===== config.mk =====
export PLATFORM = asap7
export DESIGN_NAME = xilinx_clock_ctrl
export DESIGN_NICKNAME = d
export VERILOG_FILES = /design/src/rtl/xilinx_clock_pkg.sv /design/src/rtl/clkctrl_sync.sv /design/src/rtl/xilinx_clock_ctrl.sv
export SDC_FILE = /design/constraint.sdc
export NUM_CORES = 1
export LEC_CHECK = 0
export BUFFER_PORTS_ARGS = -buffer_cell BUFx2_ASAP7_75t_R
export CAP_MARGIN = 20
export CORE_ASPECT_RATIO = 0.7
export CORE_MARGIN = 1
export CORE_UTILIZATION = 44
export CORNER = TC
export CTS_BUF_LIST = BUFx8_ASAP7_75t_R BUFx16f_ASAP7_75t_R
export DETAILED_ROUTE_END_ITERATION = 8
export GPL_ROUTABILITY_DRIVEN = 0
export GPL_TIMING_DRIVEN = 0
export SYNTH_ARGS = -nofsm -noshare
export SYNTH_HDL_FRONTEND = slang
export SYNTH_SLANG_ARGS = --single-unit

===== constraint.sdc =====
# times in ps, capacitances in fF
create_clock -name clk_in -period 310 [get_ports clk_in]
set_clock_uncertainty 5 [all_clocks]
set_input_delay 62 -clock clk_in [delete_from_list [all_inputs] [get_ports clk_in]]
set_output_delay 62 -clock clk_in [all_outputs]
set_load 2 [all_outputs]

===== src/rtl/xilinx_clock_pkg.sv =====
// Shared types and sizing helpers for the MMCM sequencing controller.
package xilinx_clock_pkg;

    typedef enum logic [2:0] {
        RESET,
        WAIT_LOCK,
        SETTLE,
        RUN,
        PWRDN,
        FAULT
    } clkctrl_state_e;

    localparam int RELOCK_CNT_W = 8;

    // One shared counter serves every timed state, so it is sized for the longest interval.
    function automatic int clkctrl_cnt_w(input int rst_cycles, input int lock_timeout,
                                         input int settle_cycles);
        int m;
        m = rst_cycles;
        if (lock_timeout > m) m = lock_timeout;
        if (settle_cycles > m) m = settle_cycles;
        return $clog2(m + 1);
    endfunction

endpackage


===== src/rtl/clkctrl_sync.sv =====
// Parameterised-width two-flop synchronizer with synchronous active-low clear.
module clkctrl_sync #(
    parameter int WIDTH = 1
) (
    input  logic             clk,
    input  logic             resn,
    input  logic [WIDTH-1:0] d,
    output logic [WIDTH-1:0] q
);

    logic [WIDTH-1:0] meta_reg;
    logic [WIDTH-1:0] sync_reg;

    generate
        for (genvar gi = 0; gi < WIDTH; gi++) begin : g_bit
            always_ff @(posedge clk) begin
                if (!resn) begin
                    meta_reg[gi] <= 1'b0;
                    sync_reg[gi] <= 1'b0;
                end else begin
                    meta_reg[gi] <= d[gi];
                    sync_reg[gi] <= meta_reg[gi];
                end
            end
        end
    endgenerate

    assign q = sync_reg;

endmodule


===== src/rtl/xilinx_clock_ctrl.sv =====
// MMCM reset/power-down sequencer running on the free-running board clock.
// Optional relock statistics counter enabled by XILINX_CLOCK_CTRL_STATS_EN.
module xilinx_clock_ctrl
    import xilinx_clock_pkg::*;
#(
    parameter int RST_CYCLES    = 8,
    parameter int LOCK_TIMEOUT  = 100000,
    parameter int SETTLE_CYCLES = 1024,
    parameter int MAX_RETRIES   = 3
) (
    input  logic clk_in,
    input  logic resn,
    input  logic mmcm_locked,
    input  logic pwrdwn_req,
    output logic mmcm_rst,
    output logic mmcm_pwrdwn,
    output logic core_resn,
    output logic locked,
    output logic fault
`ifdef XILINX_CLOCK_CTRL_STATS_EN
    ,
    output logic [RELOCK_CNT_W-1:0] relock_count
`endif
);

    localparam int CNT_W   = clkctrl_cnt_w(RST_CYCLES, LOCK_TIMEOUT, SETTLE_CYCLES);
    localparam int RETRY_W = (MAX_RETRIES < 1) ? 1 : $clog2(MAX_RETRIES + 1);

    // The WAIT_LOCK cycle that first sees lock_s counts towards the settle run,
    // so SETTLE itself only needs SETTLE_CYCLES-1 more clean samples.
    localparam int SETTLE_LAST_I = (SETTLE_CYCLES > 1) ? SETTLE_CYCLES - 2 : 0;

    localparam logic [CNT_W-1:0]   RST_LAST     = CNT_W'(RST_CYCLES - 1);
    localparam logic [CNT_W-1:0]   TIMEOUT_LAST = CNT_W'(LOCK_TIMEOUT - 1);
    localparam logic [CNT_W-1:0]   SETTLE_LAST  = CNT_W'(SETTLE_LAST_I);
    localparam logic [RETRY_W-1:0] RETRY_MAX    = RETRY_W'(MAX_RETRIES);

    clkctrl_state_e     state_reg, state_next;
    logic [CNT_W-1:0]   cnt_reg, cnt_next;
    logic [RETRY_W-1:0] retry_reg, retry_next;
    logic               lock_s;

    logic mmcm_rst_reg;
    logic mmcm_pwrdwn_reg;
    logic core_resn_reg;
    logic locked_reg;
    logic fault_reg;

`ifdef XILINX_CLOCK_CTRL_STATS_EN
    logic                    relock_evt;
    logic [RELOCK_CNT_W-1:0] relock_count_reg;
`endif

    clkctrl_sync #(
        .WIDTH(1)
    ) u_lock_sync (
        .clk (clk_in),
        .resn(resn),
        .d   (mmcm_locked),
        .q   (lock_s)
    );

    always_comb begin
        state_next = state_reg;
        cnt_next   = cnt_reg;
        retry_next = retry_reg;
`ifdef XILINX_CLOCK_CTRL_STATS_EN
        relock_evt = 1'b0;
`endif
        // Power-down overrides every lock/timeout event; only a fault is sticky against it.
        if (pwrdwn_req && state_reg != FAULT) begin
            state_next = PWRDN;
            cnt_next   = '0;
        end else begin
            case (state_reg)
                RESET: begin
                    if (cnt_reg == RST_LAST) begin
                        state_next = WAIT_LOCK;
                        cnt_next   = '0;
                    end else begin
                        cnt_next = cnt_reg + CNT_W'(1);
                    end
                end
                WAIT_LOCK: begin
                    if (lock_s) begin
                        state_next = SETTLE;
                        cnt_next   = '0;
                    end else if (cnt_reg == TIMEOUT_LAST) begin
                        cnt_next = '0;
                        if (retry_reg == RETRY_MAX) begin
                            state_next = FAULT;
                        end else begin
                            state_next = RESET;
                            retry_next = retry_reg + RETRY_W'(1);
                        end
                    end else begin
                        cnt_next = cnt_reg + CNT_W'(1);
                    end
                end
                SETTLE: begin
                    if (!lock_s) begin
                        state_next = WAIT_LOCK;
                        cnt_next   = '0;
                    end else if (cnt_reg == SETTLE_LAST) begin
                        state_next = RUN;
                        cnt_next   = '0;
                        retry_next = '0;
                    end else begin
                        cnt_next = cnt_reg + CNT_W'(1);
                    end
                end
                RUN: begin
                    if (!lock_s) begin
                        state_next = RESET;
                        cnt_next   = '0;
`ifdef XILINX_CLOCK_CTRL_STATS_EN
                        relock_evt = 1'b1;
`endif
                    end
                end
                PWRDN: begin
                    state_next = RESET;
                    cnt_next   = '0;
                    retry_next = '0;
                end
                FAULT: begin
                    state_next = FAULT;
                end
                default: begin
                    state_next = RESET;
                    cnt_next   = '0;
                end
            endcase
        end
    end

    // Outputs are decoded from the next state so they change on the same edge as the state.
    always_ff @(posedge clk_in) begin
        if (!resn) begin
            state_reg       <= RESET;
            cnt_reg         <= '0;
            retry_reg       <= '0;
            mmcm_rst_reg    <= 1'b1;
            mmcm_pwrdwn_reg <= 1'b0;
            core_resn_reg   <= 1'b0;
            locked_reg      <= 1'b0;
            fault_reg       <= 1'b0;
        end else begin
            state_reg       <= state_next;
            cnt_reg         <= cnt_next;
            retry_reg       <= retry_next;
            mmcm_rst_reg    <= (state_next == RESET) || (state_next == PWRDN) ||
                               (state_next == FAULT);
            mmcm_pwrdwn_reg <= (state_next == PWRDN);
            core_resn_reg   <= (state_next == RUN);
            locked_reg      <= (state_next == RUN);
            fault_reg       <= (state_next == FAULT);
        end
    end

`ifdef XILINX_CLOCK_CTRL_STATS_EN
    always_ff @(posedge clk_in) begin
        if (!resn) begin
            relock_count_reg <= '0;
        end else if (relock_evt && relock_count_reg != {RELOCK_CNT_W{1'b1}}) begin
            relock_count_reg <= relock_count_reg + RELOCK_CNT_W'(1);
        end
    end

    assign relock_count = relock_count_reg;
`endif

    assign mmcm_rst    = mmcm_rst_reg;
    assign mmcm_pwrdwn = mmcm_pwrdwn_reg;
    assign core_resn   = core_resn_reg;
    assign locked      = locked_reg;
    assign fault       = fault_reg;

endmodule

==> metrics.md, run 1 <==
| Metric | Value |
|---|---|
| Status | `completed` |
| Final instance area | `24.9 um^2` |
| Worst Tran Pin Value | `60.7 ps` |
| Library cell with the highest instance count after synthesis | `DFFHQNx1_ASAP7_75t_R` |
| Cell count after placement | `220` |
| Proportion of total power due to net switching | `0.219` |
| Critical Path Source Type | `register` |
| Fin cells | `230` |
| Number of instances in the synthesized netlist | `170` |
| Largest vdd supply drop | `2630 uV` |
| CTS tree | `built` |
| Largest register FFs | `17` |
| Reg power frac | `0.577` |
| Leakage power of the design | `23.8 nW` |
| Synthesis-stage register bit count | `28` |
| Critical path cell sequence | `OR4x1 > OR4x1 > OA31x2 > AND2x2 > OA21x2 > BUFx6f > AND2x4` |
| DP Wirelength | `282 um` |
| Min-Delay Path Class | `primary input to register` |
| Maximum cell stage delay along the critical path | `62 ps` |
| Critical path arrival | `342 ps` |
| Top cell family by delay on the critical path | `simple AND/OR/NAND/NOR gates` |
| TritonCTS buffer count | `3` |
| Combined area of all synthesized cells | `21.9 um^2` |
| Async SR Flop Fraction | `0` |
| Syn_nets | `174` |
| Number of distinct library cell variants in the gate-level netlist after synthesis | `28` |
| Final period utilization | `0.977` |
| Total congestion overflow after global routing | `0` |
| Hold path cells | `2` |
| Number of global-route vias before repair | `1382` |
| Internal power consumption | `0.000147 W` |
| Worst hold path endpoint | `u_lock_sync.meta_reg` |
| Launch instance of the worst register-to-register path | `cnt_reg[6]` |
| P per Cell Area | `7590 nW/um^2` |
| Worst Hold Margin | `26.4 ps` |
| Net Switching | `0.0000414 W` |
| Io pins | `9` |
| Most frequent cell on the critical path | `OR4x1_ASAP7_75t_R` |
| Number of failing hold endpoints at the final stage | `0` |
| Depth of the worst register-to-register path | `7` |
| Wire per inst | `1.67 um` |
| Count of buffer and inverter cells on the critical path | `1` |
| Total iterations of the first detailed-routing run | `2` |
| Largest net degree at the start of global routing | `17` |
| Routed Wire Length | `383 um` |
| Die span in x | `10.4 um` |
| Proportion of netlist area held by the largest area contributor | `0.373` |
| Power after layout | `0.000189 W` |
| Max Root-Sink Buffers | `2` |
| Core area | `47.5 um^2` |
| Clock Power Share | `0.364` |
| Signed area change from the synthesized netlist to the final layout | `13.6%` |
| Max Clk Rate | `3300 MHz` |
| Comb pwr share | `0.058` |
| Startpoint of the lowest-slack hold path | `mmcm_locked` |
| Top fanout value on the critical path | `10` |
| Number of placement rows | `21` |
| Path type of the worst setup path | `register to register` |
| Dominant register cell in the synthesized netlist | `DFFHQNx1_ASAP7_75t_R` |
| Critical Path Slowest Stage Cell | `DFFHQNx1_ASAP7_75t_R` |
| Diodes inserted | `0` |
| Remaining DRCs | `0` |
| Starting DRT DRC Count | `44` |
| Flop2flop setup slack | `7 ps` |
| Number of I/O port buffers | `8` |
| Syn Area/Cell | `0.129 um^2` |
| Residual antenna-violating net count after detailed routing | `0` |
| CTS Sinks | `28` |
| Capturing element type of the critical path | `register` |
| Synth warnings | `1` |
| NumNets Final | `193` |
| Fraction of layout cells with a size suffix above 1 | `0.319` |
| Ranking of synthesized cells by area | `DFFHQNx1_ASAP7_75t_R, OR3x1_ASAP7_75t_R, AND3x1_ASAP7_75t_R, OAI21x1_ASAP7_75t_R, NAND2x1_ASAP7_75t_R` |
| FF-to-FF End | `cnt_reg[11]` |
| H-tree depth | `1` |
| Via Count | `1533` |
| Post-place instance area | `23.7 um^2` |
| Total setup violations reported at the end of the flow | `0` |
| Required time reported for the critical path endpoint | `349 ps` |
| Relative max-transition margin | `0.810` |
| Sequential element share of the synthesized area | `0.373` |
| Origin of the worst setup path | `cnt_reg[6]` |
| Cell accounting for the most synthesized area | `DFFHQNx1_ASAP7_75t_R` |
| Leading post-synthesis cells by instance count | `DFFHQNx1_ASAP7_75t_R, INVx1_ASAP7_75t_R, OR3x1_ASAP7_75t_R, AND3x1_ASAP7_75t_R, NAND2x1_ASAP7_75t_R` |
| Worst-Skew Late Latency | `48 ps` |
| Maxcap violations | `0` |
| Die H | `7.90 um` |
| Total global-route track usage | `0.0604` |
| Starting density of the core | `0.461` |
| Setup repair after global routing missed its margin | `yes` |
| Slew Limit Fails | `0` |
| Min cycle time layout | `303 ps` |
| Core occupancy in the finished layout | `0.524` |
| Global-route wire length before repair | `629 um` |
| Buffer cell driving the clock tree root | `BUFx8_ASAP7_75t_R` |
| Worst-path clk slew | `20 ps` |
| Via-per-instance ratio | `6.67` |
| Number of hold buffers added after cts | `0` |
| Floorplan die area | `82.4 um^2` |
==> layer usage <==
| metal | wire length [um] | up-vias | global-route usage |
|---|---|---|---|
| M7 | 0 | - | 0 |
| M2 | 195 | 828 | 0.158 |
| M5 | 8 | 0 | 0.0147 |
| M1 | - | 634 | - |
| M4 | 26 | 9 | 0.0209 |
| M6 | 0 | 0 | 0 |
| M3 | 153 | 62 | 0.102 |
==> worst register-to-register path, stage delays in order, from the launching register on <==
cell and delay, ps:
DFFHQNx1_ASAP7_75t_R 62, OR4x1_ASAP7_75t_R 47, OR4x1_ASAP7_75t_R 46, OA31x2_ASAP7_75t_R 32, AND2x2_ASAP7_75t_R 22, OA21x2_ASAP7_75t_R 35
BUFx6f_ASAP7_75t_R 30, AND2x4_ASAP7_75t_R 21
==> cell families after synthesis <==
kind of cell | synth area share
buf+inv | 0.0620
flops | 0.373
simple gates | 0.332
xor+xnor | 0.0293
compound gates | 0.203
==> power by group through the flow <==
stage / clock (W) / combinational (W) / sequential [W]
6_report: 0.0000687 / 0.0000110 / 0.000109
5_1_grt: 0.0000734 / 0.0000115 / 0.000109
4_1_cts: 0.0000704 / 0.0000111 / 0.000109
3_5_place_dp: 0 / 0.0000104 / 0.000113
3_3_place_gp: 0 / 0.0000103 / 0.000113
2_1_floorplan: 0 / 0.00000809 / 0.000113
==> cells in the final DEF, fill, tap and decap left out, drive strengths merged, types with 6 or more instances in the layout <==
cell type / n
BUF: 22
AO21: 6
INV: 22
OR4: 8
OAI21: 9
AND2: 8
OA211: 6
AND3: 18
AOI21: 7
NAND2: 11
DFFHQN: 28
OR3: 14
==> per-stage QoR <==
stage	setup slack [ps]	setup TNS (ps)
final	7.22	0
after global routing	-0.858	-1.20
after CTS	0.859	0
after detailed placement	-16.0	-184
after global placement	-17.4	-203
after floorplan	7.96	0
==> how the worst max path moves through the flow <==
stage / to / slack [ps] / cells after the start
after detailed placement: cnt_reg[8] / -16 / 7
after floorplan: cnt_reg[0] / 8 / 7
final: cnt_reg[11] / 7 / 7
after global routing: cnt_reg[3] / -0.9 / 7
after global placement: cnt_reg[8] / -17 / 7
after CTS: cnt_reg[3] / 0.9 / 7
==> repair_timing <==
item	4_1_cts	5_1_grt
setup endpoints to repair	14	13
setup buffers	5	1
gates resized for setup	0	3
pin swaps	1	3
==> cell type report <==
| cell class | count | area [um^2] |
|---|---|---|
| buffer | 5 | 0.452 |
| tap | 42 | 1.22 |
| clock buffer | 3 | 0.525 |
| inverter | 21 | 0.919 |
| clock inverter | 1 | 0.0729 |
| timing repair buffer | 14 | 1.11 |
| multi-input combinational | 116 | 12.4 |
| fill | 277 | 22.6 |
| sequential | 28 | 8.16 |
No activity file was read; power rests on OpenSTA's default activity.
==> inputs of run 2 (changes only) <==
--- a/config.mk
+++ b/config.mk
@@ -5,7 +5,6 @@
 export SDC_FILE = /design/constraint.sdc
 export NUM_CORES = 1
 export LEC_CHECK = 0
-export BUFFER_PORTS_ARGS = -buffer_cell BUFx2_ASAP7_75t_R
 export CAP_MARGIN = 20
 export CORE_ASPECT_RATIO = 0.7
 export CORE_MARGIN = 1
@@ -13,8 +12,11 @@
 export CORNER = TC
 export CTS_BUF_LIST = BUFx8_ASAP7_75t_R BUFx16f_ASAP7_75t_R
 export DETAILED_ROUTE_END_ITERATION = 8
+export DONT_BUFFER_PORTS = 1
 export GPL_ROUTABILITY_DRIVEN = 0
 export GPL_TIMING_DRIVEN = 0
 export SYNTH_ARGS = -nofsm -noshare
 export SYNTH_HDL_FRONTEND = slang
+export SYNTH_HIERARCHICAL = 1
+export SYNTH_MINIMUM_KEEP_SIZE = 0
 export SYNTH_SLANG_ARGS = --single-unit
==> run 2 against run 1 <==
Net effect:
- highest routed layer unchanged
- routed wire length up 4.2%
- largest cell class unchanged
- sequential cell count unchanged
- register-to-register slack got worse by 3 ps
- count of clock-buffer cells in the layout is 1 higher
- cell area up 3.9%
- synthesized area grew 1.7%
- sequential power hardly changed
- critical path type unchanged
==> metrics.md, run 2 <==
| Metric | Value |
|---|---|
| Cell accounting for the most synthesized area | `DFFHQNx1_ASAP7_75t_R (unchanged)` |
| Library cell with the highest instance count after synthesis | `DFFHQNx1_ASAP7_75t_R (unchanged)` |
| Launch instance of the worst register-to-register path | `state_reg[1] (was cnt_reg[6])` |
| Buffer cell driving the clock tree root | `BUFx8_ASAP7_75t_R (unchanged)` |
| Io pins | `9 (unchanged)` |
| Fill cell total of the finished layout | `252 (was 277)` |
| Syn_nets | `173 (was 174)` |
| H-tree depth | `1 (unchanged)` |
| Async SR Flop Fraction | `0 (unchanged)` |
| Cell count after placement | `211 (was 220)` |
| Routed length on M4 | `22 um (was 26 um)` |
| Fin cells | `233 (was 230)` |
| Setup tns final | `0 ps (unchanged)` |
| Leading post-synthesis cells by instance count | `DFFHQNx1_ASAP7_75t_R, INVx1_ASAP7_75t_R, OR3x1_ASAP7_75t_R, AND4x2_ASAP7_75t_R, NAND2x1_ASAP7_75t_R (was DFFHQNx1_ASAP7_75t_R, INVx1_ASAP7_75t_R, OR3x1_ASAP7_75t_R, AND3x1_ASAP7_75t_R, NAND2x1_ASAP7_75t_R)` |
| Min-Delay Path Class | `primary input to register (unchanged)` |
| Syn Area/Cell | `0.132 um^2 (was 0.129 um^2)` |
| Via-per-instance ratio | `6.95 (was 6.67)` |
| Largest register FFs | `17 (unchanged)` |
| Most common cell after layout, fill and taps aside | `DFFHQNx1_ASAP7_75t_R (unchanged)` |
| Largest vdd supply drop | `2730 uV (was 2630 uV)` |
| Hold path cells | `1 (was 2)` |
| Number of global-route vias before repair | `1445 (was 1382)` |
| Total congestion overflow after global routing | `0 (unchanged)` |
| Number of placement rows | `21 (unchanged)` |
| Post-place instance area | `23.5 um^2 (was 23.7 um^2)` |
| TritonCTS buffer count | `3 (unchanged)` |
| Maxcap violations | `0 (unchanged)` |
| Total global-route track usage | `0.0621 (was 0.0604)` |
| Synthesis-stage register bit count | `28 (unchanged)` |
| Via Count | `1619 (was 1533)` |
| Depth of the worst register-to-register path | `8 (was 7)` |
| FF-to-FF End | `cnt_reg[15] (was cnt_reg[11])` |
| Diodes inserted | `0 (unchanged)` |
| Die H | `7.95 um (was 7.90 um)` |
| Number of hold buffers added after cts | `0 (unchanged)` |
| Largest net degree at the start of global routing | `16 (was 17)` |
| Floorplan die area | `83.5 um^2 (was 82.4 um^2)` |
| NumNets Final | `196 (was 193)` |
| Worst Tran Pin Value | `77.3 ps (was 60.7 ps)` |
| Relative max-transition margin | `0.759 (was 0.810)` |
| Critical path arrival | `336 ps (was 342 ps)` |
| CTS tree | `built (unchanged)` |
| Total iterations of the first detailed-routing run | `2 (unchanged)` |
| Final instance area | `25.8 um^2 (was 24.9 um^2)` |
| Total setup violations reported at the end of the flow | `0 (unchanged)` |
| Smallest setup slack after layout | `4.33 ps (was 7.22 ps)` |
| Core area | `47.8 um^2 (was 47.5 um^2)` |
| Most frequent cells in the layout | `DFFHQNx1_ASAP7_75t_R, BUFx3_ASAP7_75t_R, INVx1_ASAP7_75t_R, OR3x1_ASAP7_75t_R, AND4x2_ASAP7_75t_R (was DFFHQNx1_ASAP7_75t_R, INVx1_ASAP7_75t_R, OR3x1_ASAP7_75t_R, AND3x1_ASAP7_75t_R)` |
| Startpoint of the lowest-slack hold path | `pwrdwn_req (was mmcm_locked)` |
| Residual antenna-violating net count after detailed routing | `0 (unchanged)` |
| Required time reported for the critical path endpoint | `340 ps (was 349 ps)` |
| Global-route wire length before repair | `657 um (was 629 um)` |
| Slew Limit Fails | `0 (unchanged)` |
| Power after layout | `0.000198 W (was 0.000189 W)` |
| M3 Wirelength | `177 um (was 153 um)` |
| Wire per inst | `1.71 um (was 1.67 um)` |
| Max Clk Rate | `3270 MHz (was 3300 MHz)` |
| Final period utilization | `0.986 (was 0.977)` |
| Fraction of layout cells with a size suffix above 1 | `0.414 (was 0.319)` |
| Number of I/O port buffers | `0 (was 8)` |
| Signed area change from the synthesized netlist to the final layout | `16.0% (was 13.6%)` |
| Dominant register cell in the synthesized netlist | `DFFHQNx1_ASAP7_75t_R (unchanged)` |
| Starting density of the core | `0.466 (was 0.461)` |
| CTS Sinks | `28 (unchanged)` |
| Die span in x | `10.5 um (was 10.4 um)` |
| Proportion of netlist area held by the largest area contributor | `0.367 (was 0.373)` |
| Max Root-Sink Buffers | `2 (unchanged)` |
| Combined area of all synthesized cells | `22.3 um^2 (was 21.9 um^2)` |
| Number of instances in the synthesized netlist | `169 (was 170)` |
| Number of distinct library cell variants in the gate-level netlist after synthesis | `34 (was 28)` |
| Flop2flop setup slack | `4 ps (was 7 ps)` |
| Worst-Skew Late Latency | `47 ps (was 48 ps)` |
| Leakage power of the design | `27.1 nW (was 23.8 nW)` |
| DP Wirelength | `283 um (was 282 um)` |
| Routed Wire Length | `399 um (was 383 um)` |
| Remaining DRCs | `0 (unchanged)` |
| Capturing element type of the critical path | `register (unchanged)` |
| Worst-path clk slew | `19 ps (was 20 ps)` |
| Synth warnings | `33 (was 1)` |
| Critical Path Source Type | `register (unchanged)` |
| Worst hold path endpoint | `mmcm_pwrdwn (was u_lock_sync.meta_reg)` |
| Min cycle time layout | `306 ps (was 303 ps)` |
| Top fanout value on the critical path | `10 (unchanged)` |
| Path type of the worst setup path | `register to register (unchanged)` |
| P per Cell Area | `7670 nW/um^2 (was 7590 nW/um^2)` |
| M2 Routed Length | `192 um (was 195 um)` |
| Status | `completed (unchanged)` |
| Ranking of synthesized cells by area | `DFFHQNx1_ASAP7_75t_R, AND4x2_ASAP7_75t_R, OR3x1_ASAP7_75t_R, NAND2x1_ASAP7_75t_R, OAI21x1_ASAP7_75t_R (was DFFHQNx1_ASAP7_75t_R, OR3x1_ASAP7_75t_R, AND3x1_ASAP7_75t_R, OAI21x1_ASAP7_75t_R, NAND2x1_ASAP7_75t_R)` |
| Worst setup slack before clock tree synthesis | `-19.9 ps (was -16.0 ps)` |
| Sequential element share of the synthesized area | `0.367 (was 0.373)` |
| Starting DRT DRC Count | `26 (was 44)` |
| Number of failing hold endpoints at the final stage | `0 (unchanged)` |
[run 2: cells by family (layout without fill, tap and decap cells)]
| kind of cell | count (synthesis) | in the layout | share of synthesized area |
|---|---|---|---|
| flip-flops | 28 | 28 | 0.367 |
| AO/OA/AOI/OAI | 21 | 21 | 0.105 |
| AND/OR/NAND/NOR | 87 | 87 | 0.401 |
| buffers and inverters | 27 | 49 | 0.0845 |
| XOR/XNOR | 6 | 6 | 0.0432 |
[run 2: how the worst max path moves through the flow]
stage	from	to	slack, ps
6_report	state_reg[1]	cnt_reg[15]	4
5_1_grt	cnt_reg[7]	cnt_reg[9]	-1
4_1_cts	cnt_reg[7]	retry_reg[1]	0.2
3_5_place_dp	cnt_reg[15]	cnt_reg[9]	-20
3_3_place_gp	cnt_reg[15]	cnt_reg[9]	-18
2_1_floorplan	cnt_reg[15]	cnt_reg[10]	-1
[run 2: area by class of cell]
type / instances / area (um^2) / area share
flip-flops and latches: 28 / 8.16 / 0.316
well taps: 42 / 1.22 / 0.0474
clock buffers: 4 / 0.700 / 0.0271
inverters: 18 / 0.860 / 0.0333
multi-input cells: 114 / 12.2 / 0.473
plain buffers: 9 / 1.02 / 0.0395
repair buffers: 18 / 1.63 / 0.0632
[run 2: repair_timing]
item,4_1_cts,5_1_grt
gates resized for setup,0,1
setup buffers,11,7
hold endpoints to repair,0,0
pin swaps,4,4
setup endpoints to repair,11,21
[run 2: report_power, final]
group	switching (W)	internal [W]	leakage, nW
clock	0.0000336	0.0000440	0.955
combinational	0.00000626	0.00000568	20.0
sequential	0.000000762	0.000108	6.16
total	0.0000406	0.000157	27.1
[run 2: critical path, stage by stage, from the launching register on]
cell and delay, ps:
DFFHQNx1_ASAP7_75t_R 54, BUFx4f_ASAP7_75t_R 26, INVx1_ASAP7_75t_R 17, AND3x1_ASAP7_75t_R 20, OA21x2_ASAP7_75t_R 34, BUFx4f_ASAP7_75t_R 31, OR4x1_ASAP7_75t_R 50, OAI21x1_ASAP7_75t_R 18
AND4x2_ASAP7_75t_R 36
[run 2: metrics by stage]
step	hold slack, ps	util
2_1_floorplan	57.3	-
3_3_place_gp	58.2	0.492
3_5_place_dp	59.6	0.492
4_1_cts	7.16	0.527
5_1_grt	6.64	0.541
6_report	7.45	0.541
[run 2: metal layers]
layer | vias up | share of wire | global-route usage
M1 | 649 | - | -
M2 | 908 | 0.48 | 0.155
M3 | 53 | 0.44 | 0.112
M4 | 9 | 0.055 | 0.0207
M5 | 0 | 0.018 | 0.0157
M6 | 0 | 0 | 0
M7 | - | 0 | 0
